Note: the PDK is modified. The flow below ran on ASAP7 with modified .lib files, in which the cells' delays, pin capacitances and power were randomly rescaled. The results are therefore not those of the original ASAP7. The other PDK files (.lef, .gds, wire RC) are unchanged.

<file path="config.mk">
export PLATFORM = asap7
export DESIGN_NAME = rom_port_arbiter
export DESIGN_NICKNAME = d
export VERILOG_FILES = /design/src/rtl/rom_arb_pkg.sv /design/src/rtl/rr_arb2.sv /design/src/rtl/rom_port_arbiter.sv
export SDC_FILE = /design/constraint.sdc
export NUM_CORES = 1
export LEC_CHECK = 0
export BC_NLDM_LIB_FILES = /design/modified/asap7sc7p5t_AO_RVT_FF_nldm_211120.lib /design/modified/asap7sc7p5t_INVBUF_RVT_FF_nldm_220122.lib /design/modified/asap7sc7p5t_OA_RVT_FF_nldm_211120.lib /design/modified/asap7sc7p5t_SIMPLE_RVT_FF_nldm_211120.lib /design/modified/asap7sc7p5t_SEQ_RVT_FF_nldm_220123.lib
export BUFFER_PORTS_ARGS = -buffer_cell BUFx2_ASAP7_75t_R
export CAP_MARGIN = 20
export CELL_PAD_IN_SITES_DETAIL_PLACEMENT = 0
export CELL_PAD_IN_SITES_GLOBAL_PLACEMENT = 2
export CORE_ASPECT_RATIO = 1.4
export CORE_MARGIN = 1.5
export CORE_UTILIZATION = 31
export CORNER = BC
export CTS_CLUSTER_DIAMETER = 5
export DETAILED_ROUTE_END_ITERATION = 7
export GPL_ROUTABILITY_DRIVEN = 0
export PLACE_DENSITY_LB_ADDON = 0.1
export SYNTH_ARGS = -nofsm -noshare
export SYNTH_HDL_FRONTEND = slang
export SYNTH_SLANG_ARGS = --single-unit
export TNS_END_PERCENT = 30
</file>
<file path="constraint.sdc">
# times in ps, capacitances in fF
create_clock -name clk_25 -period 100 [get_ports clk_25]
set_input_delay 5 -clock clk_25 [delete_from_list [all_inputs] [get_ports clk_25]]
set_output_delay 5 -clock clk_25 [all_outputs]
set_load 2 [all_outputs]
</file>
<file path="src/rtl/rom_arb_pkg.sv">
// Shared defaults and state/requester encodings for the ROM/RAM port arbiter.
package rom_arb_pkg;

    localparam int          ROM_ADDR_W   = 16;
    localparam logic [31:0] ROM_AVG_BASE = 32'h0000_3000;

    typedef enum logic [1:0] {
        ST_IDLE   = 2'd0,
        ST_WRITE  = 2'd1,
        ST_RD_CPU = 2'd2,
        ST_RD_AVG = 2'd3
    } arb_state_e;

    // Which reader wins the next tie between CPU and vector generator.
    typedef enum logic {
        REQ_CPU = 1'b0,
        REQ_AVG = 1'b1
    } requester_e;

endpackage

</file>
<file path="src/rtl/rr_arb2.sv">
// Two-way round-robin read grant: a tie goes to the reader not granted last.
module rr_arb2
    import rom_arb_pkg::*;
(
    input  logic clk_25,
    input  logic reset,
    input  logic enable,
    input  logic req_cpu,
    input  logic req_avg,
    output logic gnt_cpu,
    output logic gnt_avg
);

    requester_e favour_q;
    requester_e favour_d;

    // NOTE: every signal assigned in always_comb gets a default first, so no path can infer a latch.
    always_comb begin
        gnt_cpu  = 1'b0;
        gnt_avg  = 1'b0;
        favour_d = favour_q;

        if (enable) begin
            if (req_cpu && (!req_avg || favour_q == REQ_CPU)) begin
                gnt_cpu = 1'b1;
            end else if (req_avg) begin
                gnt_avg = 1'b1;
            end
        end

        if (gnt_cpu) begin
            favour_d = REQ_AVG;
        end else if (gnt_avg) begin
            favour_d = REQ_CPU;
        end
    end

    // NOTE: sequential state uses non-blocking assignments only, so every flop samples pre-edge values.
    always_ff @(posedge clk_25) begin
        if (reset) begin
            favour_q <= REQ_CPU;
        end else begin
            favour_q <= favour_d;
        end
    end

endmodule

</file>
<file path="src/rtl/rom_port_arbiter.sv">
// Shares one single-port ROM/RAM between HPS download writes, CPU reads and
// vector-generator reads; writes go through a one-entry holding register.
module rom_port_arbiter
    import rom_arb_pkg::*;
#(
    parameter int                ADDR_W   = ROM_ADDR_W,
    parameter logic [ADDR_W-1:0] AVG_BASE = ADDR_W'(ROM_AVG_BASE)
) (
    input  logic              clk_25,
    input  logic              reset,

    input  logic              dl_active,
    input  logic              dl_wr,
    input  logic [ADDR_W-1:0] dl_addr,
    input  logic [7:0]        dl_data,

    input  logic              cpu_req,
    input  logic [ADDR_W-1:0] cpu_addr,
    output logic              cpu_ack,
    output logic [7:0]        cpu_data,
    output logic              cpu_hold,

    input  logic              avg_req,
    input  logic [ADDR_W-4:0] avg_addr,
    output logic              avg_ack,
    output logic [7:0]        avg_data,

    output logic [ADDR_W-1:0] mem_addr,
    output logic              mem_we,
    output logic [7:0]        mem_wdata,
    input  logic [7:0]        mem_rdata,

    output logic              dl_done,
    output logic [ADDR_W:0]   dl_count,
    output logic              overrun
);

    localparam logic [ADDR_W:0] CNT_ONE = {{ADDR_W{1'b0}}, 1'b1};

    arb_state_e        state_q,      state_d;
    logic              hold_valid_q, hold_valid_d;
    logic [ADDR_W-1:0] hold_addr_q,  hold_addr_d;
    logic [7:0]        hold_data_q,  hold_data_d;
    logic [ADDR_W-1:0] mem_addr_q,   mem_addr_d;
    logic              mem_we_q,     mem_we_d;
    logic [7:0]        mem_wdata_q,  mem_wdata_d;
    logic              cpu_ack_q,    cpu_ack_d;
    logic [7:0]        cpu_data_q,   cpu_data_d;
    logic              avg_ack_q,    avg_ack_d;
    logic [7:0]        avg_data_q,   avg_data_d;
    logic              dl_active_q,  dl_active_d;
    logic [ADDR_W:0]   cnt_q,        cnt_d;
    logic [ADDR_W:0]   dl_count_q,   dl_count_d;
    logic              dl_done_q,    dl_done_d;
    logic              done_pend_q,  done_pend_d;
    logic              overrun_q,    overrun_d;

    logic              drain;
    logic              wr_accept;
    logic              done_fire;
    logic              done_want;
    logic [ADDR_W:0]   cnt_base;
    logic              dl_rise;
    logic              dl_fall;
    logic              rd_enable;
    logic              gnt_cpu;
    logic              gnt_avg;
    logic [ADDR_W-1:0] avg_mem_addr;

    assign dl_rise      = dl_active && !dl_active_q;
    assign dl_fall      = !dl_active && dl_active_q;
    assign avg_mem_addr = AVG_BASE + ADDR_W'(avg_addr);

    // Reads wait for the download to finish and for any held byte to land.
    assign rd_enable = (state_q == ST_IDLE) && !hold_valid_q && !dl_active;

    rr_arb2 u_rr_arb2 (
        .clk_25  (clk_25),
        .reset   (reset),
        .enable  (rd_enable),
        .req_cpu (cpu_req),
        .req_avg (avg_req),
        .gnt_cpu (gnt_cpu),
        .gnt_avg (gnt_avg)
    );

    always_comb begin
        state_d      = state_q;
        hold_valid_d = hold_valid_q;
        hold_addr_d  = hold_addr_q;
        hold_data_d  = hold_data_q;
        mem_addr_d   = mem_addr_q;
        mem_we_d     = 1'b0;
        mem_wdata_d  = mem_wdata_q;
        cpu_ack_d    = 1'b0;
        cpu_data_d   = cpu_data_q;
        avg_ack_d    = 1'b0;
        avg_data_d   = avg_data_q;
        dl_active_d  = dl_active;
        dl_count_d   = dl_count_q;
        overrun_d    = overrun_q;
        drain        = 1'b0;
        wr_accept    = 1'b0;

        case (state_q)
            ST_IDLE: begin
                if (hold_valid_q) begin
                    drain       = 1'b1;
                    state_d     = ST_WRITE;
                    mem_we_d    = 1'b1;
                    mem_addr_d  = hold_addr_q;
                    mem_wdata_d = hold_data_q;
                end else if (gnt_cpu) begin
                    state_d    = ST_RD_CPU;
                    mem_addr_d = cpu_addr;
                end else if (gnt_avg) begin
                    state_d    = ST_RD_AVG;
                    mem_addr_d = avg_mem_addr;
                end
            end
            ST_WRITE: begin
                state_d = ST_IDLE;
            end
            ST_RD_CPU: begin
                cpu_ack_d  = 1'b1;
                cpu_data_d = mem_rdata;
                state_d    = ST_IDLE;
            end
            ST_RD_AVG: begin
                avg_ack_d  = 1'b1;
                avg_data_d = mem_rdata;
                state_d    = ST_IDLE;
            end
            default: begin
                state_d = ST_IDLE;
            end
        endcase

        // A byte arriving while the entry drains this cycle takes its place.
        if (drain) begin
            hold_valid_d = 1'b0;
        end
        if (dl_wr) begin
            if (!hold_valid_q || drain) begin
                wr_accept    = 1'b1;
                hold_valid_d = 1'b1;
                hold_addr_d  = dl_addr;
                hold_data_d  = dl_data;
            end else begin
                overrun_d = 1'b1;
            end
        end

        cnt_base = dl_rise ? '0 : cnt_q;
        cnt_d    = cnt_base;
        if (wr_accept && !cnt_base[ADDR_W]) begin
            cnt_d = cnt_base + CNT_ONE;
        end

        if (dl_fall) begin
            dl_count_d = cnt_d;
        end

        // Completion waits until the holding register has emptied.
        done_want   = (done_pend_q || dl_fall) && !dl_active;
        done_fire   = done_want && !hold_valid_q && !wr_accept;
        dl_done_d   = done_fire;
        done_pend_d = done_want && !done_fire;
    end

    always_ff @(posedge clk_25) begin
        if (reset) begin
            state_q      <= ST_IDLE;
            hold_valid_q <= 1'b0;
            hold_addr_q  <= '0;
            hold_data_q  <= '0;
            mem_addr_q   <= '0;
            mem_we_q     <= 1'b0;
            mem_wdata_q  <= '0;
            cpu_ack_q    <= 1'b0;
            cpu_data_q   <= '0;
            avg_ack_q    <= 1'b0;
            avg_data_q   <= '0;
            dl_active_q  <= 1'b0;
            cnt_q        <= '0;
            dl_count_q   <= '0;
            dl_done_q    <= 1'b0;
            done_pend_q  <= 1'b0;
            overrun_q    <= 1'b0;
        end else begin
            state_q      <= state_d;
            hold_valid_q <= hold_valid_d;
            hold_addr_q  <= hold_addr_d;
            hold_data_q  <= hold_data_d;
            mem_addr_q   <= mem_addr_d;
            mem_we_q     <= mem_we_d;
            mem_wdata_q  <= mem_wdata_d;
            cpu_ack_q    <= cpu_ack_d;
            cpu_data_q   <= cpu_data_d;
            avg_ack_q    <= avg_ack_d;
            avg_data_q   <= avg_data_d;
            dl_active_q  <= dl_active_d;
            cnt_q        <= cnt_d;
            dl_count_q   <= dl_count_d;
            dl_done_q    <= dl_done_d;
            done_pend_q  <= done_pend_d;
            overrun_q    <= overrun_d;
        end
    end

    assign cpu_hold  = dl_active || hold_valid_q;
    assign cpu_ack   = cpu_ack_q;
    assign cpu_data  = cpu_data_q;
    assign avg_ack   = avg_ack_q;
    assign avg_data  = avg_data_q;
    assign mem_addr  = mem_addr_q;
    assign mem_we    = mem_we_q;
    assign mem_wdata = mem_wdata_q;
    assign dl_done   = dl_done_q;
    assign dl_count  = dl_count_q;
    assign overrun   = overrun_q;

endmodule

</file>
<file path="asap7_excerpts/config.mk">
# Excerpt of asap7/config.mk
# The design's config.mk overrides what is set with ?=.
export DONT_USE_CELLS          = *x1p*_ASAP7* *xp*_ASAP7*
export DONT_USE_CELLS          += SDF* ICG*
export MIN_ROUTING_LAYER       ?= M2
export MIN_CLK_ROUTING_LAYER   ?= M4
export MAX_ROUTING_LAYER       ?= M7
</file>
<file path="asap7_excerpts/tech.lef">
# Excerpt of asap7/lef/asap7_tech_1x_201209.lef
LAYER M2
  TYPE ROUTING ;
  DIRECTION HORIZONTAL ;
  WIDTH 0.018 ;
  PITCH 0.045 0.036 ;
END M2
LAYER M3
  TYPE ROUTING ;
  DIRECTION VERTICAL ;
  PITCH 0.036 ;
  WIDTH 0.018 ;
END M3
LAYER M4
  TYPE ROUTING ;
  DIRECTION HORIZONTAL ;
  PITCH 0.048 ;
  WIDTH 0.024 ;
END M4
LAYER M5
  TYPE ROUTING ;
  DIRECTION VERTICAL ;
  PITCH 0.048 ;
  WIDTH 0.024 ;
END M5
LAYER M6
  TYPE ROUTING ;
  DIRECTION HORIZONTAL ;
  PITCH 0.064 ;
  WIDTH 0.032 ;
END M6
LAYER M7
  TYPE ROUTING ;
  DIRECTION VERTICAL ;
  PITCH 0.064 ;
  WIDTH 0.032 ;
  TYPE ROUTING ;
  DIRECTION VERTICAL ;
END M7
# Excerpt of asap7/lef/asap7sc7p5t_28_R_1x_220121a.lef
SITE asap7sc7p5t
  CLASS CORE ;
  SIZE 0.054 BY 0.270 ;
END asap7sc7p5t
</file>
<file path="asap7_excerpts/setRC.tcl">
# Excerpt of asap7/setRC.tcl
# Resistance in kohm and capacitance in fF, per um of wire. Final timing uses extracted values instead.
set_layer_rc -layer M2 -resistance 4.62311E-02 -capacitance 1.84542E-01
set_layer_rc -layer M3 -resistance 3.63251E-02 -capacitance 1.53955E-01
set_layer_rc -layer M4 -resistance 2.03083E-02 -capacitance 1.89434E-01
set_layer_rc -layer M5 -resistance 1.93005E-02 -capacitance 1.71593E-01
set_layer_rc -layer M6 -resistance 1.18619E-02 -capacitance 1.76146E-01
set_layer_rc -layer M7 -resistance 1.25311E-02 -capacitance 1.47030E-01
set_wire_rc -signal -resistance 3.23151E-02 -capacitance 1.73323E-01
set_wire_rc -clock -resistance 5.13971E-02 -capacitance 1.44549E-01
</file>
<file path="asap7_excerpts/modified/cells.lib">
/* modified .lib: these are not the original PDK's values */
/* An excerpt, not the whole library; the values are the modified ones that the flow read. It holds,
   for a selection of cell families, the type with the most total area after synthesis of the first
   run. It also covers part of the worst setup path after layout of the first run. Some of that
   path's arcs have their delay table, with only the index points near the path's slews and loads.
   Further tables are examples, with their first few index points only. All files have the units and
   conditions of the first. Other cells, attributes and tables are omitted. */
/* /design/modified/asap7sc7p5t_AO_RVT_FF_nldm_211120.lib (modified) */
library (asap7sc7p5t_AO_RVT_FF_nldm_211120) {
  delay_model : table_lookup;
  capacitive_load_unit (1,ff);
  leakage_power_unit : "1pW";
  time_unit : "1ps";
  voltage_unit : "1V";
  input_threshold_pct_fall : 50;
  input_threshold_pct_rise : 50;
  nom_voltage : 0.77;
  output_threshold_pct_fall : 50;
  output_threshold_pct_rise : 50;
  slew_lower_threshold_pct_fall : 10;
  slew_lower_threshold_pct_rise : 10;
  slew_upper_threshold_pct_fall : 90;
  slew_upper_threshold_pct_rise : 90;
  lu_table_template (delay_template_7x7_x1) {
    variable_1 : input_net_transition;
    variable_2 : total_output_net_capacitance;
  }
  cell (AO21x1_ASAP7_75t_R) {
    area : 0.08748;
    leakage_power () {
      value : 112.361;
    }
    pin (Y) {
      direction : output;
      function : "(A1 * A2) + (B)";
      timing () {
        related_pin : "A1";
        timing_sense : positive_unate;
        timing_type : combinational;
        cell_rise (delay_template_7x7_x1) {
          index_1 ("5, 10");
          index_2 ("0.72, 1.44, 2.88");
          values ( \
            "7.13719, 8.45385, 10.8122", \
            "7.64539, 8.96419, 11.3194" \
          );
        }
      }
    }
    pin (A1) {
      direction : input;
      capacitance : 0.539407;
      rise_capacitance : 0.539407;
      fall_capacitance : 0.532089;
    }
    pin (A2) {
      direction : input;
      capacitance : 0.551731;
      rise_capacitance : 0.551731;
      fall_capacitance : 0.551581;
    }
    pin (B) {
      direction : input;
      capacitance : 0.551983;
      rise_capacitance : 0.545332;
      fall_capacitance : 0.551983;
    }
  }
}
/* /design/modified/asap7sc7p5t_INVBUF_RVT_FF_nldm_220122.lib (modified) */
library (asap7sc7p5t_INVBUF_RVT_FF_nldm_211120) {
  lu_table_template (delay_template_7x7_x1) {
    variable_1 : input_net_transition;
    variable_2 : total_output_net_capacitance;
  }
  cell (BUFx2_ASAP7_75t_R) {
    area : 0.0729;
    leakage_power () {
      value : 106.114;
    }
    pin (Y) {
      direction : output;
      function : "A";
    }
    pin (A) {
      direction : input;
      capacitance : 0.478945;
      rise_capacitance : 0.478945;
      fall_capacitance : 0.478666;
    }
  }
  cell (BUFx6f_ASAP7_75t_R) {
    area : 0.1458;
    pin (Y) {
      direction : output;
      function : "A";
      timing () {
        related_pin : "A";
        timing_sense : positive_unate;
        timing_type : combinational;
        cell_fall (delay_template_7x7_x1) {
          index_1 ("10, 20, 40");
          index_2 ("5.76, 11.52");
          values ( \
            "9.43998, 11.1794", \
            "11.3934, 13.1009", \
            "14.2317, 16.0184" \
          );
        }
      }
    }
    pin (A) {
      direction : input;
      capacitance : 1.10652;
      rise_capacitance : 1.10652;
      fall_capacitance : 1.10358;
    }
  }
  cell (INVx1_ASAP7_75t_R) {
    area : 0.04374;
    leakage_power () {
      value : 50.5551;
    }
    pin (Y) {
      direction : output;
      function : "!A";
      timing () {
        related_pin : "A";
        timing_sense : negative_unate;
        timing_type : combinational;
        cell_rise (delay_template_7x7_x1) {
          index_1 ("5, 10");
          index_2 ("0.72, 1.44");
          values ( \
            "2.77995, 3.83699", \
            "3.57106, 4.7371" \
          );
        }
      }
    }
    pin (A) {
      direction : input;
      capacitance : 0.683716;
      rise_capacitance : 0.683678;
      fall_capacitance : 0.683716;
    }
  }
}
/* /design/modified/asap7sc7p5t_OA_RVT_FF_nldm_211120.lib (modified) */
library (asap7sc7p5t_OA_RVT_FF_nldm_211120) {
  lu_table_template (delay_template_7x7_x1) {
    variable_1 : input_net_transition;
    variable_2 : total_output_net_capacitance;
  }
  power_lut_template (power_template_7x7_x1) {
    variable_1 : input_transition_time;
    variable_2 : total_output_net_capacitance;
  }
  cell (OA211x2_ASAP7_75t_R) {
    area : 0.11664;
    leakage_power () {
      value : 186.779;
    }
    pin (Y) {
      direction : output;
      function : "(A1 * B * C) + (A2 * B * C)";
      internal_power () {
        related_pin : "C";
        when : "(!A1 * A2 * B)";
        rise_power (power_template_7x7_x1) {
          index_1 ("5, 10, 20");
          index_2 ("1.44, 2.88, 5.76");
          values ( \
            "0.212846, 0.218411, 0.226975", \
            "0.210873, 0.216249, 0.224887", \
            "0.208423, 0.212964, 0.215613" \
          );
        }
      }
    }
    pin (A1) {
      direction : input;
      capacitance : 0.551989;
      rise_capacitance : 0.547372;
      fall_capacitance : 0.551989;
    }
    pin (A2) {
      direction : input;
      capacitance : 0.581827;
      rise_capacitance : 0.581468;
      fall_capacitance : 0.581827;
    }
    pin (B) {
      direction : input;
      capacitance : 0.445757;
      rise_capacitance : 0.445757;
      fall_capacitance : 0.438897;
    }
    pin (C) {
      direction : input;
      capacitance : 0.456206;
      rise_capacitance : 0.456206;
      fall_capacitance : 0.447925;
    }
  }
  cell (OA21x2_ASAP7_75t_R) {
    area : 0.10206;
    pin (Y) {
      direction : output;
      function : "(A1 * B) + (A2 * B)";
      timing () {
        related_pin : "A1";
        timing_sense : positive_unate;
        timing_type : combinational;
        cell_fall (delay_template_7x7_x1) {
          index_1 ("5, 10");
          index_2 ("1.44, 2.88");
          values ( \
            "12.9115, 14.8005", \
            "13.7223, 15.6074" \
          );
        }
      }
      timing () {
        related_pin : "A2";
        timing_sense : positive_unate;
        timing_type : combinational;
        cell_fall (delay_template_7x7_x1) {
          index_1 ("5, 10");
          index_2 ("1.44, 2.88");
          values ( \
            "12.837, 14.7256", \
            "13.8988, 15.7486" \
          );
        }
      }
    }
    pin (A1) {
      direction : input;
      capacitance : 0.630724;
      rise_capacitance : 0.622322;
      fall_capacitance : 0.630724;
    }
    pin (A2) {
      direction : input;
      capacitance : 0.66146;
      rise_capacitance : 0.66146;
      fall_capacitance : 0.661389;
    }
    pin (B) {
      direction : input;
      capacitance : 0.649047;
      rise_capacitance : 0.649047;
      fall_capacitance : 0.641837;
    }
  }
}
/* /design/modified/asap7sc7p5t_SIMPLE_RVT_FF_nldm_211120.lib (modified) */
library (asap7sc7p5t_SIMPLE_RVT_FF_nldm_250407) {
  lu_table_template (delay_template_7x7) {
    variable_1 : input_net_transition;
    variable_2 : total_output_net_capacitance;
  }
  power_lut_template (power_template_7x7) {
    variable_1 : input_transition_time;
    variable_2 : total_output_net_capacitance;
  }
  cell (AND3x1_ASAP7_75t_R) {
    area : 0.08748;
    cell_leakage_power : 88.3408;
    leakage_power () {
      value : 88.3408;
    }
    pin (Y) {
      direction : output;
      function : "(A * B * C)";
      timing () {
        related_pin : "A";
        timing_sense : positive_unate;
        timing_type : combinational;
        cell_rise (delay_template_7x7) {
          index_1 ("5, 10");
          index_2 ("0.72, 1.44, 2.88");
          values ( \
            "8.81892, 10.2522, 12.6997", \
            "9.52199, 10.9473, 13.391" \
          );
        }
      }
    }
    pin (A) {
      direction : input;
      capacitance : 0.705588;
      rise_capacitance : 0.704616;
      fall_capacitance : 0.705588;
    }
    pin (B) {
      direction : input;
      capacitance : 0.661443;
      rise_capacitance : 0.661443;
      fall_capacitance : 0.649378;
    }
    pin (C) {
      direction : input;
      capacitance : 0.69705;
      rise_capacitance : 0.69705;
      fall_capacitance : 0.684156;
    }
  }
  cell (NAND2x1_ASAP7_75t_R) {
    area : 0.08748;
    cell_leakage_power : 92.0087;
    leakage_power () {
      value : 92.0087;
    }
    pin (Y) {
      direction : output;
      function : "(!A) + (!B)";
      timing () {
        related_pin : "A";
        timing_sense : negative_unate;
        timing_type : combinational;
        cell_fall (delay_template_7x7) {
          index_1 ("5, 10, 20");
          index_2 ("0.72, 1.44, 2.88");
          values ( \
            "3.34487, 4.22984, 5.9613", \
            "3.85076, 4.83327, 6.58794", \
            "4.50249, 5.63582, 7.63861" \
          );
        }
      }
      internal_power () {
        related_pin : "B";
        rise_power (power_template_7x7) {
          index_1 ("5, 10");
          index_2 ("0.72, 1.44, 2.88");
          values ( \
            "0.269352, 0.294488, 0.317488", \
            "0.245665, 0.267473, 0.29284" \
          );
        }
      }
    }
    pin (A) {
      direction : input;
      capacitance : 0.776866;
      rise_capacitance : 0.776866;
      fall_capacitance : 0.752623;
    }
    pin (B) {
      direction : input;
      capacitance : 0.777996;
      rise_capacitance : 0.776837;
      fall_capacitance : 0.777996;
    }
  }
  cell (NOR2x1_ASAP7_75t_R) {
    area : 0.08748;
    cell_leakage_power : 48.6253;
    leakage_power () {
      value : 48.6253;
    }
    pin (Y) {
      direction : output;
      function : "(!A * !B)";
      timing () {
        related_pin : "A";
        timing_sense : negative_unate;
        timing_type : combinational;
        cell_rise (delay_template_7x7) {
          index_1 ("5, 10, 20");
          index_2 ("0.72, 1.44");
          values ( \
            "5.90341, 7.54702", \
            "6.96379, 8.65986", \
            "8.3299, 10.3521" \
          );
        }
      }
    }
    pin (A) {
      direction : input;
      capacitance : 0.827974;
      rise_capacitance : 0.80009;
      fall_capacitance : 0.827974;
    }
    pin (B) {
      direction : input;
      capacitance : 0.839184;
      rise_capacitance : 0.839184;
      fall_capacitance : 0.837695;
    }
  }
  cell (OR3x1_ASAP7_75t_R) {
    area : 0.08748;
    cell_leakage_power : 85.9119;
    leakage_power () {
      value : 85.9119;
    }
    pin (Y) {
      direction : output;
      function : "(A) + (B) + (C)";
    }
    pin (A) {
      direction : input;
      capacitance : 0.516419;
      rise_capacitance : 0.516419;
      fall_capacitance : 0.515449;
    }
    pin (B) {
      direction : input;
      capacitance : 0.484418;
      rise_capacitance : 0.475153;
      fall_capacitance : 0.484418;
    }
    pin (C) {
      direction : input;
      capacitance : 0.510552;
      rise_capacitance : 0.500199;
      fall_capacitance : 0.510552;
    }
  }
  cell (OR3x2_ASAP7_75t_R) {
    area : 0.10206;
    pin (Y) {
      direction : output;
      function : "(A) + (B) + (C)";
      timing () {
        related_pin : "C";
        timing_sense : positive_unate;
        timing_type : combinational;
        cell_fall (delay_template_7x7) {
          index_1 ("5, 10");
          index_2 ("1.44, 2.88, 5.76");
          values ( \
            "13.1912, 14.7701, 17.3166", \
            "13.6748, 15.2508, 17.7966" \
          );
        }
      }
    }
    pin (A) {
      direction : input;
      capacitance : 0.517111;
      rise_capacitance : 0.517111;
      fall_capacitance : 0.516293;
    }
    pin (B) {
      direction : input;
      capacitance : 0.484376;
      rise_capacitance : 0.475021;
      fall_capacitance : 0.484376;
    }
    pin (C) {
      direction : input;
      capacitance : 0.508292;
      rise_capacitance : 0.497991;
      fall_capacitance : 0.508292;
    }
  }
  cell (XNOR2x1_ASAP7_75t_R) {
    area : 0.17496;
    cell_leakage_power : 247.743;
    leakage_power () {
      value : 247.743;
    }
    pin (Y) {
      direction : output;
      function : "(A * B) + (!A * !B)";
      timing () {
        related_pin : "A";
        timing_sense : non_unate;
        timing_type : combinational;
        cell_rise (delay_template_7x7) {
          index_1 ("5, 10, 20");
          index_2 ("0.72, 1.44, 2.88");
          values ( \
            "4.59631, 5.82445, 8.1845", \
            "5.56856, 6.77356, 9.13167", \
            "7.10371, 8.59754, 11.1173" \
          );
        }
      }
    }
    pin (A) {
      direction : input;
      capacitance : 1.32816;
      rise_capacitance : 1.2929;
      fall_capacitance : 1.32816;
    }
    pin (B) {
      direction : input;
      capacitance : 1.3424;
      rise_capacitance : 1.33111;
      fall_capacitance : 1.3424;
    }
  }
}
/* /design/modified/asap7sc7p5t_SEQ_RVT_FF_nldm_220123.lib (modified) */
library (asap7sc7p5t_SEQ_RVT_FF_nldm_220123) {
  lu_table_template (delay_template_7x7) {
    variable_1 : input_net_transition;
    variable_2 : total_output_net_capacitance;
  }
  power_lut_template (passive_power_template_7x1) {
    variable_1 : input_transition_time;
  }
  cell (DFFHQNx1_ASAP7_75t_R) {
    area : 0.2916;
    leakage_power () {
      value : 204.949;
    }
    pin (QN) {
      direction : output;
      function : "IQN";
      timing () {
        related_pin : "CLK";
        timing_sense : non_unate;
        timing_type : rising_edge;
        cell_rise (delay_template_7x7) {
          index_1 ("10, 20, 40");
          index_2 ("2.88, 5.76");
          values ( \
            "27.7655, 33.5219", \
            "29.4025, 35.1469", \
            "31.7398, 37.4836" \
          );
        }
      }
    }
    pin (CLK) {
      direction : input;
      capacitance : 0.438488;
      rise_capacitance : 0.434657;
      fall_capacitance : 0.438488;
      internal_power () {
        when : "(!D * !QN)";
        fall_power (passive_power_template_7x1) {
          index_1 ("5, 10, 20");
          values ( \
            "0.686142, 0.680603, 0.675674" \
          );
        }
      }
    }
    pin (D) {
      direction : input;
      capacitance : 0.521934;
      rise_capacitance : 0.521934;
      fall_capacitance : 0.520175;
    }
    ff (IQN,IQNN) {
      clocked_on : "CLK";
      next_state : "!D";
    }
  }
}
</file>
# results with the modified .lib
* Word level (Yosys, flattened, before mapping)
Index checks and enable logic that the tools add are counted.
Storage, ports and cells: logic and storage cells 80, bits of input ports 67, flip-flop bits (word level) 109, output and inout bits 63
Cells by class: reduce and logical (&&, ||, !) cells 29, $add $sub $neg 2, muxes and demuxes 25, equality and inequality tests 4, bitwise operators 2
Operators with widths (number):
- $mux 16 | 3
- $mux 17 | 2
- $add 17x1->17 const B | 1
- $mux 1 | 16
- $add 14x13->15 const A | 1
- $logic_and 1x1->1 | 10
- $reduce_and 2->1 | 4
- $logic_not 1->1 | 7
- $mux 2 | 3
- $eq 2x2->1 const B | 2
- $logic_or 1x1->1 | 4
- $ne 4x4->1 const B | 1
- $pmux 2 s2 | 1
- $reduce_bool 3->1 | 1
- $reduce_or 3->1 | 1
- $eq 2x1->1 const B | 1
- $logic_not 2->1 | 1
- $not 1->1 | 2
- $reduce_bool 2->1 | 1

* Logic depth before layout (Yosys ltp)
Gate-level depths: netlist of the first run.
word-level depth 9, gate-level depth with buffers 9

* Cells and area by module
From an unflattened synthesis of the first run, not the netlist that was laid out.
Second synthesis, totals: cell total of the unflattened synthesis 565, area total of the unflattened synthesis 72.215 µm²
Modules (own cells, without submodules):
- rom_port_arbiter | instances 1, sequential area each 31.493 µm², area an instance 71.238 µm², cells each 556
- rr_arb2 | instances 1, sequential area each 0.292 µm², area an instance 0.977 µm², cells each 9

* Least setup slack after synthesis of the first run
Ideal clock, no wire load.
path type register -> register, start point reg state_q[1], end point reg mem_addr_q[1] (netlist: mem_addr[1]), clock period less this slack 114.6 ps, setup time 9.2 ps, stages on the path, launching flop included 9, setup slack -14.6 ps, buffers on the path 3, data arrival time 105.4 ps, data required time 90.8 ps, cells stage by stage DFFHQNx1 NAND2x1 OR3x1 BUFx3 OAI21x1 AND2x2 BUFx2 AO32x1 BUFx2
On the way: cells in the longest elaborated chain, start to end 6, elaborated cells on any way between the ends 9
Ends and longest elaborated chain:
- start: declaration | RTL line rom_port_arbiter.sv:40 | arb_state_e state_q, state_d;
- start signal: assignment | RTL line rom_port_arbiter.sv:191 | state_q <= state_d;
- $logic_not 2->1 * | RTL line rom_port_arbiter.sv:75, rom_port_arbiter.sv:105
- $logic_and 1x1->1 (2 in a row) | RTL line rom_port_arbiter.sv:75 | assign rd_enable = (state_q == ST_IDLE) && !hold_valid_q && !dl_active;
- $mux 1 | RTL line rr_arb2.sv:23 | if (enable) begin
- $reduce_bool 3->1 (no line) or $mux 16 (tied branches)
- $reduce_and 2->1 (no line) or $mux 16 (tied branches)
- end signal: assignment | RTL line rom_port_arbiter.sv:195 | mem_addr_q <= mem_addr_d;
- end: declaration | RTL line rom_port_arbiter.sv:44 | logic [ADDR_W-1:0] mem_addr_q, mem_addr_d;
Every way passes the cells marked *; elsewhere a longest branch is shown, timed or not. A chain may end at the register's enable or synchronous reset.

* Worst setup path in the final report of the first run
start point reg state_q[0], end point reg mem_addr_q[14] (netlist: mem_addr[14])
The elaborated chain is that of the path after synthesis.

* The excerpt's cells in the synthesized netlist of the first run
Cells by type:
- DFFHQNx1 | number 109, total area 31.784 µm²
- OA211x2 | number 57, total area 6.648 µm²
- NAND2x1 | number 61, total area 5.336 µm²
- AO21x1 | number 40, total area 3.499 µm²
- BUFx2 | number 48, total area 3.499 µm²
- INVx1 | number 76, total area 3.324 µm²
- NOR2x1 | number 32, total area 2.799 µm²
- OA21x2 | number 23, total area 2.347 µm²
- OR3x1 | number 19, total area 1.662 µm²
- AND3x1 | number 14, total area 1.225 µm²
- XNOR2x1 | number 7, total area 1.225 µm²
- BUFx6f | number 3, total area 0.437 µm²
- types not in the excerpt (18) | number 88, total area 10.323 µm²
- all cells | number 577, total area 74.110 µm²

* Worst setup path after layout of the first run, arc by arc
With extracted wires. A load is pins plus wire; the timer also models wire resistance, so a delay can differ from the table's value at that load.
Start of the path: path type register -> register, clock arrival at the launching flip-flop 30.9 ps
Arc by arc:
- DFFHQNx1 | pins CLK -> QN, edges rise -> rise, wire delay to the input 0.0 ps, slew at the input 15.3 ps, fanout 4, load capacitance 3.40 fF, arc delay 29.6 ps, output arrival 60.5 ps
- NAND2x1 | pins A -> Y, edges rise -> fall, wire delay to the input 0.2 ps, slew at the input 18.5 ps, fanout 2, load capacitance 1.37 fF, arc delay 5.4 ps, output arrival 66.1 ps
- OR3x2 | pins C -> Y, edges fall -> fall, wire delay to the input 0.2 ps, slew at the input 7.1 ps, fanout 5, load capacitance 5.36 fF, arc delay 16.7 ps, output arrival 82.9 ps
- BUFx6f | pins A -> Y, edges fall -> fall, wire delay to the input 1.0 ps, slew at the input 12.1 ps, fanout 7, load capacitance 6.64 fF, arc delay 9.3 ps, output arrival 93.2 ps
- OA21x2 | pins A1 -> Y, edges fall -> fall, wire delay to the input 1.4 ps, slew at the input 7.7 ps, fanout 1, load capacitance 0.79 fF, arc delay 12.5 ps, output arrival 107.1 ps
- OA21x2 | pins A2 -> Y, edges fall -> fall, wire delay to the input 0.1 ps, slew at the input 4.9 ps, fanout 1, load capacitance 0.67 fF, arc delay 11.8 ps, output arrival 118.9 ps
- OA21x2 | pins A1 -> Y, edges fall -> fall, wire delay to the input 0.0 ps, slew at the input 4.6 ps, fanout 1, load capacitance 0.59 fF, arc delay 11.7 ps, output arrival 130.7 ps
At the end point: data arrival time 130.7 ps, data required time 127.9 ps, setup slack -2.9 ps

# results with the modified .lib
==> results of run 1 <==
[where the power goes]
| part | switching [mW] | internal (mW) |
|---|---|---|
| combinational | 0.352 | 0.369 |
| sequential | 0.0550 | 1.67 |
| clock | 0.538 | 0.293 |
| total | 0.946 | 2.33 |
[cells in the final DEF (no fill, tap or decap), drive strengths merged, types with 14 or more instances in the layout]
cell type	n
AND2	14
AND3	14
AO21	40
BUF	310
DFFHQN	109
INV	83
NAND2	61
NOR2	32
OA21	23
OA211	57
OR3	19
XNOR2	14
[registers in the layout (all words and copies together), names as in the netlist]
register and count:
cnt_q 17, dl_count 17, hold_addr_q 16, mem_addr 16
avg_data 8, cpu_data 8, hold_data_q 8, mem_wdata 8
state_q 2, avg_ack 1, cpu_ack 1, dl_active_q 1
dl_done 1, done_pend_q 1, hold_valid_q 1, mem_we 1
overrun 1, u_rr_arb2.favour_q 1
[final timing paths]
kind                         end  slack [ps]  depth (start not counted)
setup reg to reg    mem_addr[14]          -3                          6
hold / removal    hold_data_q[5]           3                          4
hold reg to reg      dl_count[9]          23                          1
setup / recovery    mem_addr[14]          -3                          6
[repair_timing]
| action | CTS | global route |
|---|---|---|
| setup buffers | 8 | 2 |
| setup endpoints to repair | 33 | 68 |
| gates cloned | 1 | 3 |
| pin swaps | 22 | 21 |
| endpoints found under the hold margin | 84 | 2 |
| hold buffers | 99 | 2 |
| gates resized for setup | 6 | 9 |
[worst register-to-register path, stage delays in order, from the launching register on]
cell	delay, ps
DFFHQNx1	30
NAND2x1	6
OR3x2	17
BUFx6f	10
OA21x2	14
OA21x2	12
OA21x2	12
[per-layer routing]
| layer | global-route usage (%) | part of all wire (%) | vias to the layer above |
|---|---|---|---|
| M7 | 0 | 0 | - |
| M6 | 0 | 0 | 0 |
| M5 | 2.50 | 4.2 | 0 |
| M4 | 2.22 | 6.1 | 80 |
| M3 | 14.9 | 53 | 245 |
| M2 | 13.1 | 37 | 3114 |
| M1 | - | - | 2435 |
[layout make-up]
cell class	instances	area share (%)
repair buffers	300	23.9
inverters	77	3.39
flip-flops and latches	109	31.8
well taps	134	3.91
clock inverters	6	0.467
clock buffers	10	1.36
multi-input cells	338	35.2
[logic make-up (layout without fill, tap and decap cells)]
kind of cell / Yosys count / after routing / synth area share (%)
AOI/OAI and AO/OA: 153 / 153 / 22.4
xor gates and xnor gates: 14 / 14 / 3.17
DFF: 109 / 109 / 42.9
buffers and inverters: 132 / 393 / 10.4
and+or+nand+nor: 169 / 171 / 21.1
[metrics by stage]
step / worst slack (ps) / hold WS, ps / std cells / total power, mW / instance area [um2]
after floorplan: -7.61 / 14.3 / 577 / 2.21 / 74.5
after global routing: -5.62 / 0.0853 / 974 / 3.39 / 99.8
after CTS: -2.07 / 0.0388 / 967 / 3.29 / 98.9
after global placement: -3.85 / 15.6 / 843 / 2.40 / 88.9
final: -2.86 / 2.66 / 974 / 3.28 / 99.8
after detailed placement: -4.56 / 15.7 / 843 / 2.40 / 88.9
==> flow_summary.json, run 1 <==
{
  "fill_cells": 1293,
  "drt-total-wl_um": 1920,
  "critical_path_class": "register to register",
  "grtUsageTotal_pct": 6.75,
  "ys_seq_area_share_pct": 42.9,
  "crit_fanout": 7,
  "synthesis.instances": 577,
  "status": "finished, violations left",
  "grt-ovfl-total": 0,
  "max_stage_delay_ps": 30,
  "nNetsFinal": 902,
  "cts.sinks": 109,
  "synth_top_area_share_pct": 42.9,
  "fin_crit_sh_pct": 103,
  "crit_chain": "NAND2x1 > OR3x2 > BUFx6f > OA21x2 > OA21x2 > OA21x2",
  "fmax_mhz": 9720,
  "worstHoldStart": "dl_data[5]",
  "min_period_ps": 103,
  "initial_utilization_pct": 31.5,
  "synthArstFlopShare_pct": 0,
  "wl_per_cell_um": 1.97,
  "cp.required_ps": 128,
  "setup_tns_ps": -32.0,
  "grt_max_degree": 35,
  "cp.arrival_ps": 131,
  "setup_violations": 27,
  "via_count": 5874,
  "drive_gt1_share_pct": 51.3,
  "cp-start-kind": "register",
  "hold_viol": 0,
  "cp_top_family": "compound AO/OA/AOI/OAI gates",
  "dr_wl_m4_um": 117,
  "synth_top_cells_by_area": "DFFHQNx1 (43%), OA211x2 (9.0%), NAND2x1 (7.2%)",
  "crit_buf_inv": 1,
  "drt-m2-wl_um": 711,
  "io_buffers": 129,
  "slew_headroom_pct": 85.0,
  "ys_types": 30,
  "area_growth_syn_to_layout_pct": 34.7,
  "setup_slack_ps": -2.86,
  "synth.most_common_cell": "DFFHQNx1",
  "syn-num-nets": 644,
  "final_core_util_pct": 42.4,
  "ant_nets": 0,
  "tightest_slew_ps": 48.2,
  "drtPass1Iterations": 4,
  "dieHeight_um": 21.3,
  "n_antenna_cell": 0,
  "rows": 67,
  "wl_m3_um": 1010,
  "ff_latch_area_um2": 31.8,
  "clk_pin_slew_worst_paths_ps": 15,
  "yosys_register_bits": 109,
  "core_um2": 235,
  "ir_drop_uv": 7940,
  "synth_area_leader_cell": "DFFHQNx1",
  "r2r_start": "state_q[0]",
  "synth_ff_type": "DFFHQNx1",
  "p_per_area_nw_per_um2": 32800,
  "maxCapViolations": 0,
  "synth_area_per_cell_um2": 0.128,
  "rsz0062_at_grt": "true",
  "final-max-slew-violation-count": 0,
  "drtIter0Drc": 86,
  "io_pins": 130,
  "worstSkewPairLatency_ps": 31,
  "crit_path_end_kind": "register",
  "yosysWarningCount": 1,
  "drc": 0,
  "numCtsBuffers": 9,
  "dieArea_um2": 342,
  "power_leakage_nw": 85.3,
  "synth_common_cells": "DFFHQNx1 (109), INVx1 (76), NAND2x1 (61), OA211x2 (57), BUFx2 (48)",
  "hold_class": "input pin to register",
  "violations": "setup timing",
  "cts-root-buf": "BUFx4",
  "die_w_um": 16.1,
  "multi_input_area_um2": 35.1,
  "h-tree-depth": 3,
  "cts_tree": "built",
  "grt_pass1_wl_um": 2960,
  "cpMaxStageDelayCell": "DFFHQNx1",
  "startpoint": "state_q[0]",
  "clock_path_buffers": 2,
  "critical_path.most_common_cell": "OA21x2",
  "dp_hpwl_um": 1430,
  "vias_per_cell": 6.03,
  "synth_area_um2": 74.1,
  "finClkSkew_ps": 2.72,
  "grt_pass1_vias": 5797
}
Note: power is estimated with default switching activity, not from simulation.
==> run 2: changes to the inputs <==
Settings changed: SKIP_CTS_REPAIR_TIMING set to 1.
# results with the modified .lib
==> flow_summary.json, run 2 (synthesized netlist as in run 1, its figures left out) <==
{
  "status": "finished, violations left",
  "violations": "setup timing",
  "setup_slack_ps": -4.21,
  "numCtsBuffers": 9,
  "cts_tree": "built",
  "cp-start-kind": "register",
  "setup_tns_ps": -50.3,
  "hold_viol": 0,
  "fin_area_um2": 99.7,
  "grt_pass1_vias": 5256,
  "grt-ovfl-total": 0,
  "h-tree-depth": 3,
  "die_w_um": 16.1,
  "place_inst": 843,
  "ff_latch_area_um2": 31.8,
  "drt-m2-wl_um": 703,
  "place_ws_ps": -4.56,
  "worstSkewPairLatency_ps": 31,
  "fmax_mhz": 9600,
  "dieHeight_um": 21.3,
  "place_area_um2": 88.9,
  "via_count": 5937,
  "io_pins": 130,
  "min_period_ps": 104,
  "hold_class": "input pin to register",
  "core_um2": 235,
  "area_growth_syn_to_layout_pct": 34.6,
  "ant_nets": 0,
  "grt_max_degree": 35,
  "rsz0062_at_grt": "true",
  "n_antenna_cell": 0,
  "grtUsageTotal_pct": 6.42,
  "dieArea_um2": 342,
  "final_common_cell": "BUFx2",
  "final_core_util_pct": 42.4,
  "crit_fanout": 4,
  "cp.arrival_ps": 132,
  "clock_path_buffers": 2,
  "power_leakage_nw": 84.8,
  "rrSetupSlack_ps": -4,
  "final-instance-count-excl-fill": 975,
  "drt-total-wl_um": 1920,
  "cp.required_ps": 128,
  "vias_per_cell": 6.09,
  "drtIter0Drc": 104,
  "dp_hpwl_um": 1430,
  "multi_input_area_um2": 35.0,
  "rows": 67,
  "p_per_area_nw_per_um2": 32700,
  "critical_path_class": "register to register",
  "fill_cells": 1292,
  "nNetsFinal": 903,
  "cts-root-buf": "BUFx4",
  "initial_utilization_pct": 31.5,
  "setup_violations": 31,
  "drtPass1Iterations": 4,
  "maxCapViolations": 0,
  "final_cell_mix": "BUFx2 (233), DFFHQNx1 (109), INVx1 (76)",
  "fin_crit_sh_pct": 104,
  "finClkSkew_ps": 2.56,
  "cts.sinks": 109,
  "ir_drop_uv": 7930,
  "io_buffers": 129,
  "tightest_slew_ps": 44.1,
  "dr_wl_m4_um": 116,
  "crit_path_end_kind": "register",
  "wl_m3_um": 1020,
  "drive_gt1_share_pct": 51.5,
  "grt_pass1_wl_um": 2780,
  "clk_pin_slew_worst_paths_ps": 15,
  "final-max-slew-violation-count": 0,
  "wl_per_cell_um": 1.97,
  "drc": 0,
  "slew_headroom_pct": 86.2
}
run 2: report_power, final:
| group | total, mW | switching (mW) | internal (mW) |
|---|---|---|---|
| Clock | 0.828 | 0.535 | 0.293 |
| Combinational | 0.715 | 0.351 | 0.364 |
| Sequential | 1.72 | 0.0551 | 1.67 |
| Total | 3.27 | 0.941 | 2.32 |
run 2: cell type report:
cell class	instances	share of cell area [%]
Clock buffer	10	1.36
Inverter	77	3.39
Clock inverter	6	0.468
Timing Repair Buffer	302	23.9
Tap cell	134	3.92
Multi-Input combinational cell	337	35.1
Sequential cell	109	31.9
run 2: worst paths after layout:
check             depth (start not counted)              to   startpoint
hold reg to reg                           1     dl_count[9]  dl_count[9]
setup / recovery                          5        cnt_q[1]   state_q[0]
setup reg to reg                          5        cnt_q[1]   state_q[0]
hold / removal                            4  hold_data_q[5]   dl_data[5]
run 2: critical path, cell delays in order (launching register included):
cell and delay, ps:
DFFHQNx1 30, BUFx3 10, AO21x1 12, AND4x1 14, XNOR2x2 16, OA211x2 19
run 2: per-layer routing:
metal  global-route usage [%]  part of all wire (%)
M7                          0                     0
M6                          0                     0
M5                       2.61                   4.2
M4                       2.63                   6.1
M3                       13.6                    53
M2                       12.4                    37
run 2: metrics by stage:
| step | total power, mW | hold WS [ps] |
|---|---|---|
| 6_report | 3.27 | 2.59 |
| 5_1_grt | 3.38 | -0.472 |
| 4_1_cts | 3.20 | -18.8 |
| 3_5_place_dp | 2.40 | 15.7 |
| 3_3_place_gp | 2.40 | 15.6 |
| 2_1_floorplan | 2.21 | 14.3 |
==> run 3: changes to the inputs <==
Settings changed: SETUP_SLACK_MARGIN set to 5.0.
# results with the modified .lib
==> flow_summary.json, run 3 (synthesized netlist as in run 1, its figures left out) <==
{
  "io_pins": 130,
  "r2r_cells": 6,
  "critical_path_class": "register to register",
  "slew_headroom_pct": 86.5,
  "finClkSkew_ps": 3.22,
  "tightest_slew_ps": 43.2,
  "final-max-slew-violation-count": 0,
  "violations": "setup timing",
  "p_per_area_nw_per_um2": 33800,
  "area_growth_syn_to_layout_pct": 33.0,
  "worstSetupEndpoint": "dl_count[16]",
  "n_antenna_cell": 0,
  "r2r_start": "hold_valid_q",
  "cp.required_ps": 125,
  "drt-m2-wl_um": 706,
  "drtPass1Iterations": 3,
  "cp-start-kind": "register",
  "clock_path_buffers": 2,
  "crit_path_end_kind": "register",
  "worstSkewPairLatency_ps": 31,
  "rrSetupSlack_ps": -4,
  "place_area_um2": 88.6,
  "hold_class": "input pin to register",
  "grt-ovfl-total": 0,
  "dieArea_um2": 342,
  "status": "finished, violations left",
  "cp.arrival_ps": 129,
  "grtUsageTotal_pct": 6.47,
  "io_buffers": 129,
  "wl_m3_um": 971,
  "die_w_um": 16.1,
  "grt_pass1_vias": 5231,
  "clk_pin_slew_worst_paths_ps": 15,
  "drc": 0,
  "setup_tns_ps": -33.5,
  "place_ws_ps": -8.81,
  "crit_fanout": 14,
  "grt_max_degree": 38,
  "fin_area_um2": 98.5,
  "h-tree-depth": 3,
  "final_core_util_pct": 41.9,
  "drtIter0Drc": 124,
  "core_um2": 235,
  "ir_drop_uv": 8410,
  "fin_crit_sh_pct": 104,
  "grt_pass1_wl_um": 2800,
  "rsz0062_at_grt": "true",
  "cts-root-buf": "BUFx4",
  "via_count": 5779,
  "min_period_ps": 104,
  "dp_hpwl_um": 1420,
  "setup_slack_ps": -4.28,
  "dr_wl_m4_um": 122,
  "maxCapViolations": 0,
  "hold_viol": 0,
  "final_common_cell": "BUFx2",
  "nNetsFinal": 886,
  "cts.sinks": 109,
  "drt-total-wl_um": 1880,
  "total_power_mw": 3.33,
  "dieHeight_um": 21.3,
  "ant_nets": 0,
  "cts_tree": "built",
  "numCtsBuffers": 9,
  "power_leakage_nw": 83.6,
  "final_cell_mix": "BUFx2 (227), DFFHQNx1 (106), INVx1 (76)",
  "vias_per_cell": 6.04,
  "setup_violations": 23,
  "r2r-end": "dl_count[16]",
  "drive_gt1_share_pct": 50.9,
  "initial_utilization_pct": 31.5,
  "fmax_mhz": 9590,
  "wl_per_cell_um": 1.96,
  "startpoint": "hold_valid_q",
  "rows": 67
}
==> run 3: changes by cell type in the layout (fill, tap and decap cells not counted), sizes merged <==
cell,previous run,this run
OR5,7,6
BUF,312,298
INV,83,80
==> run 3: area by class of cell <==
type	count	area [um2]
timing repair buffer	286	22.5
sequential	109	31.8
fill	1300	137
clock inverter	3	0.233
clock buffer	12	1.91
tap	134	3.91
multi-input combinational	336	34.8
inverter	77	3.38
==> run 3: metal layers <==
layer / up-vias / GRT usage (%) / part of all wire (%)
M1: 2394 / - / -
M2: 3061 / 12.8 / 38
M3: 241 / 13.7 / 52
M4: 83 / 2.35 / 6.5
M5: 0 / 2.60 / 4.2
M6: 0 / 0 / 0
M7: - / 0 / 0
==> run 3: stage by stage <==
step | std cells | hold slack, ps
after floorplan | 577 | 14.3
after global placement | 840 | 15.5
after detailed placement | 840 | 15.6
after CTS | 855 | -18.2
after global routing | 957 | 0.366
final | 957 | 1.94
==> run 3: power by group <==
| group | internal [mW] | switching (mW) | total, mW |
|---|---|---|---|
| logic | 0.353 | 0.345 | 0.698 |
| registers | 1.67 | 0.0556 | 1.73 |
| clock network | 0.403 | 0.507 | 0.910 |
| total | 2.43 | 0.907 | 3.33 |
==> run 3: worst min-delay path by stage <==
| stage | start | to | slack [ps] | cells after the start |
|---|---|---|---|---|
| floorplan | mem_rdata[0] | avg_data[0] | 14 | 1 |
| global placement | dl_wr | dl_done | 16 | 3 |
| detailed placement | dl_wr | dl_done | 16 | 3 |
| CTS | dl_wr | dl_done | -18 | 3 |
| global route | dl_addr[5] | hold_addr_q[5] | 0.4 | 4 |
| finish | cpu_req | state_q[1] | 2 | 4 |
==> run 3: worst max-delay path, stage by stage, from the launching register on <==
cell and delay, ps:
DFFHQNx2 31, AOI21x1 5, OR4x1 13, BUFx6f 9
OR4x1 15, OR4x1 17, AOI221x1 6
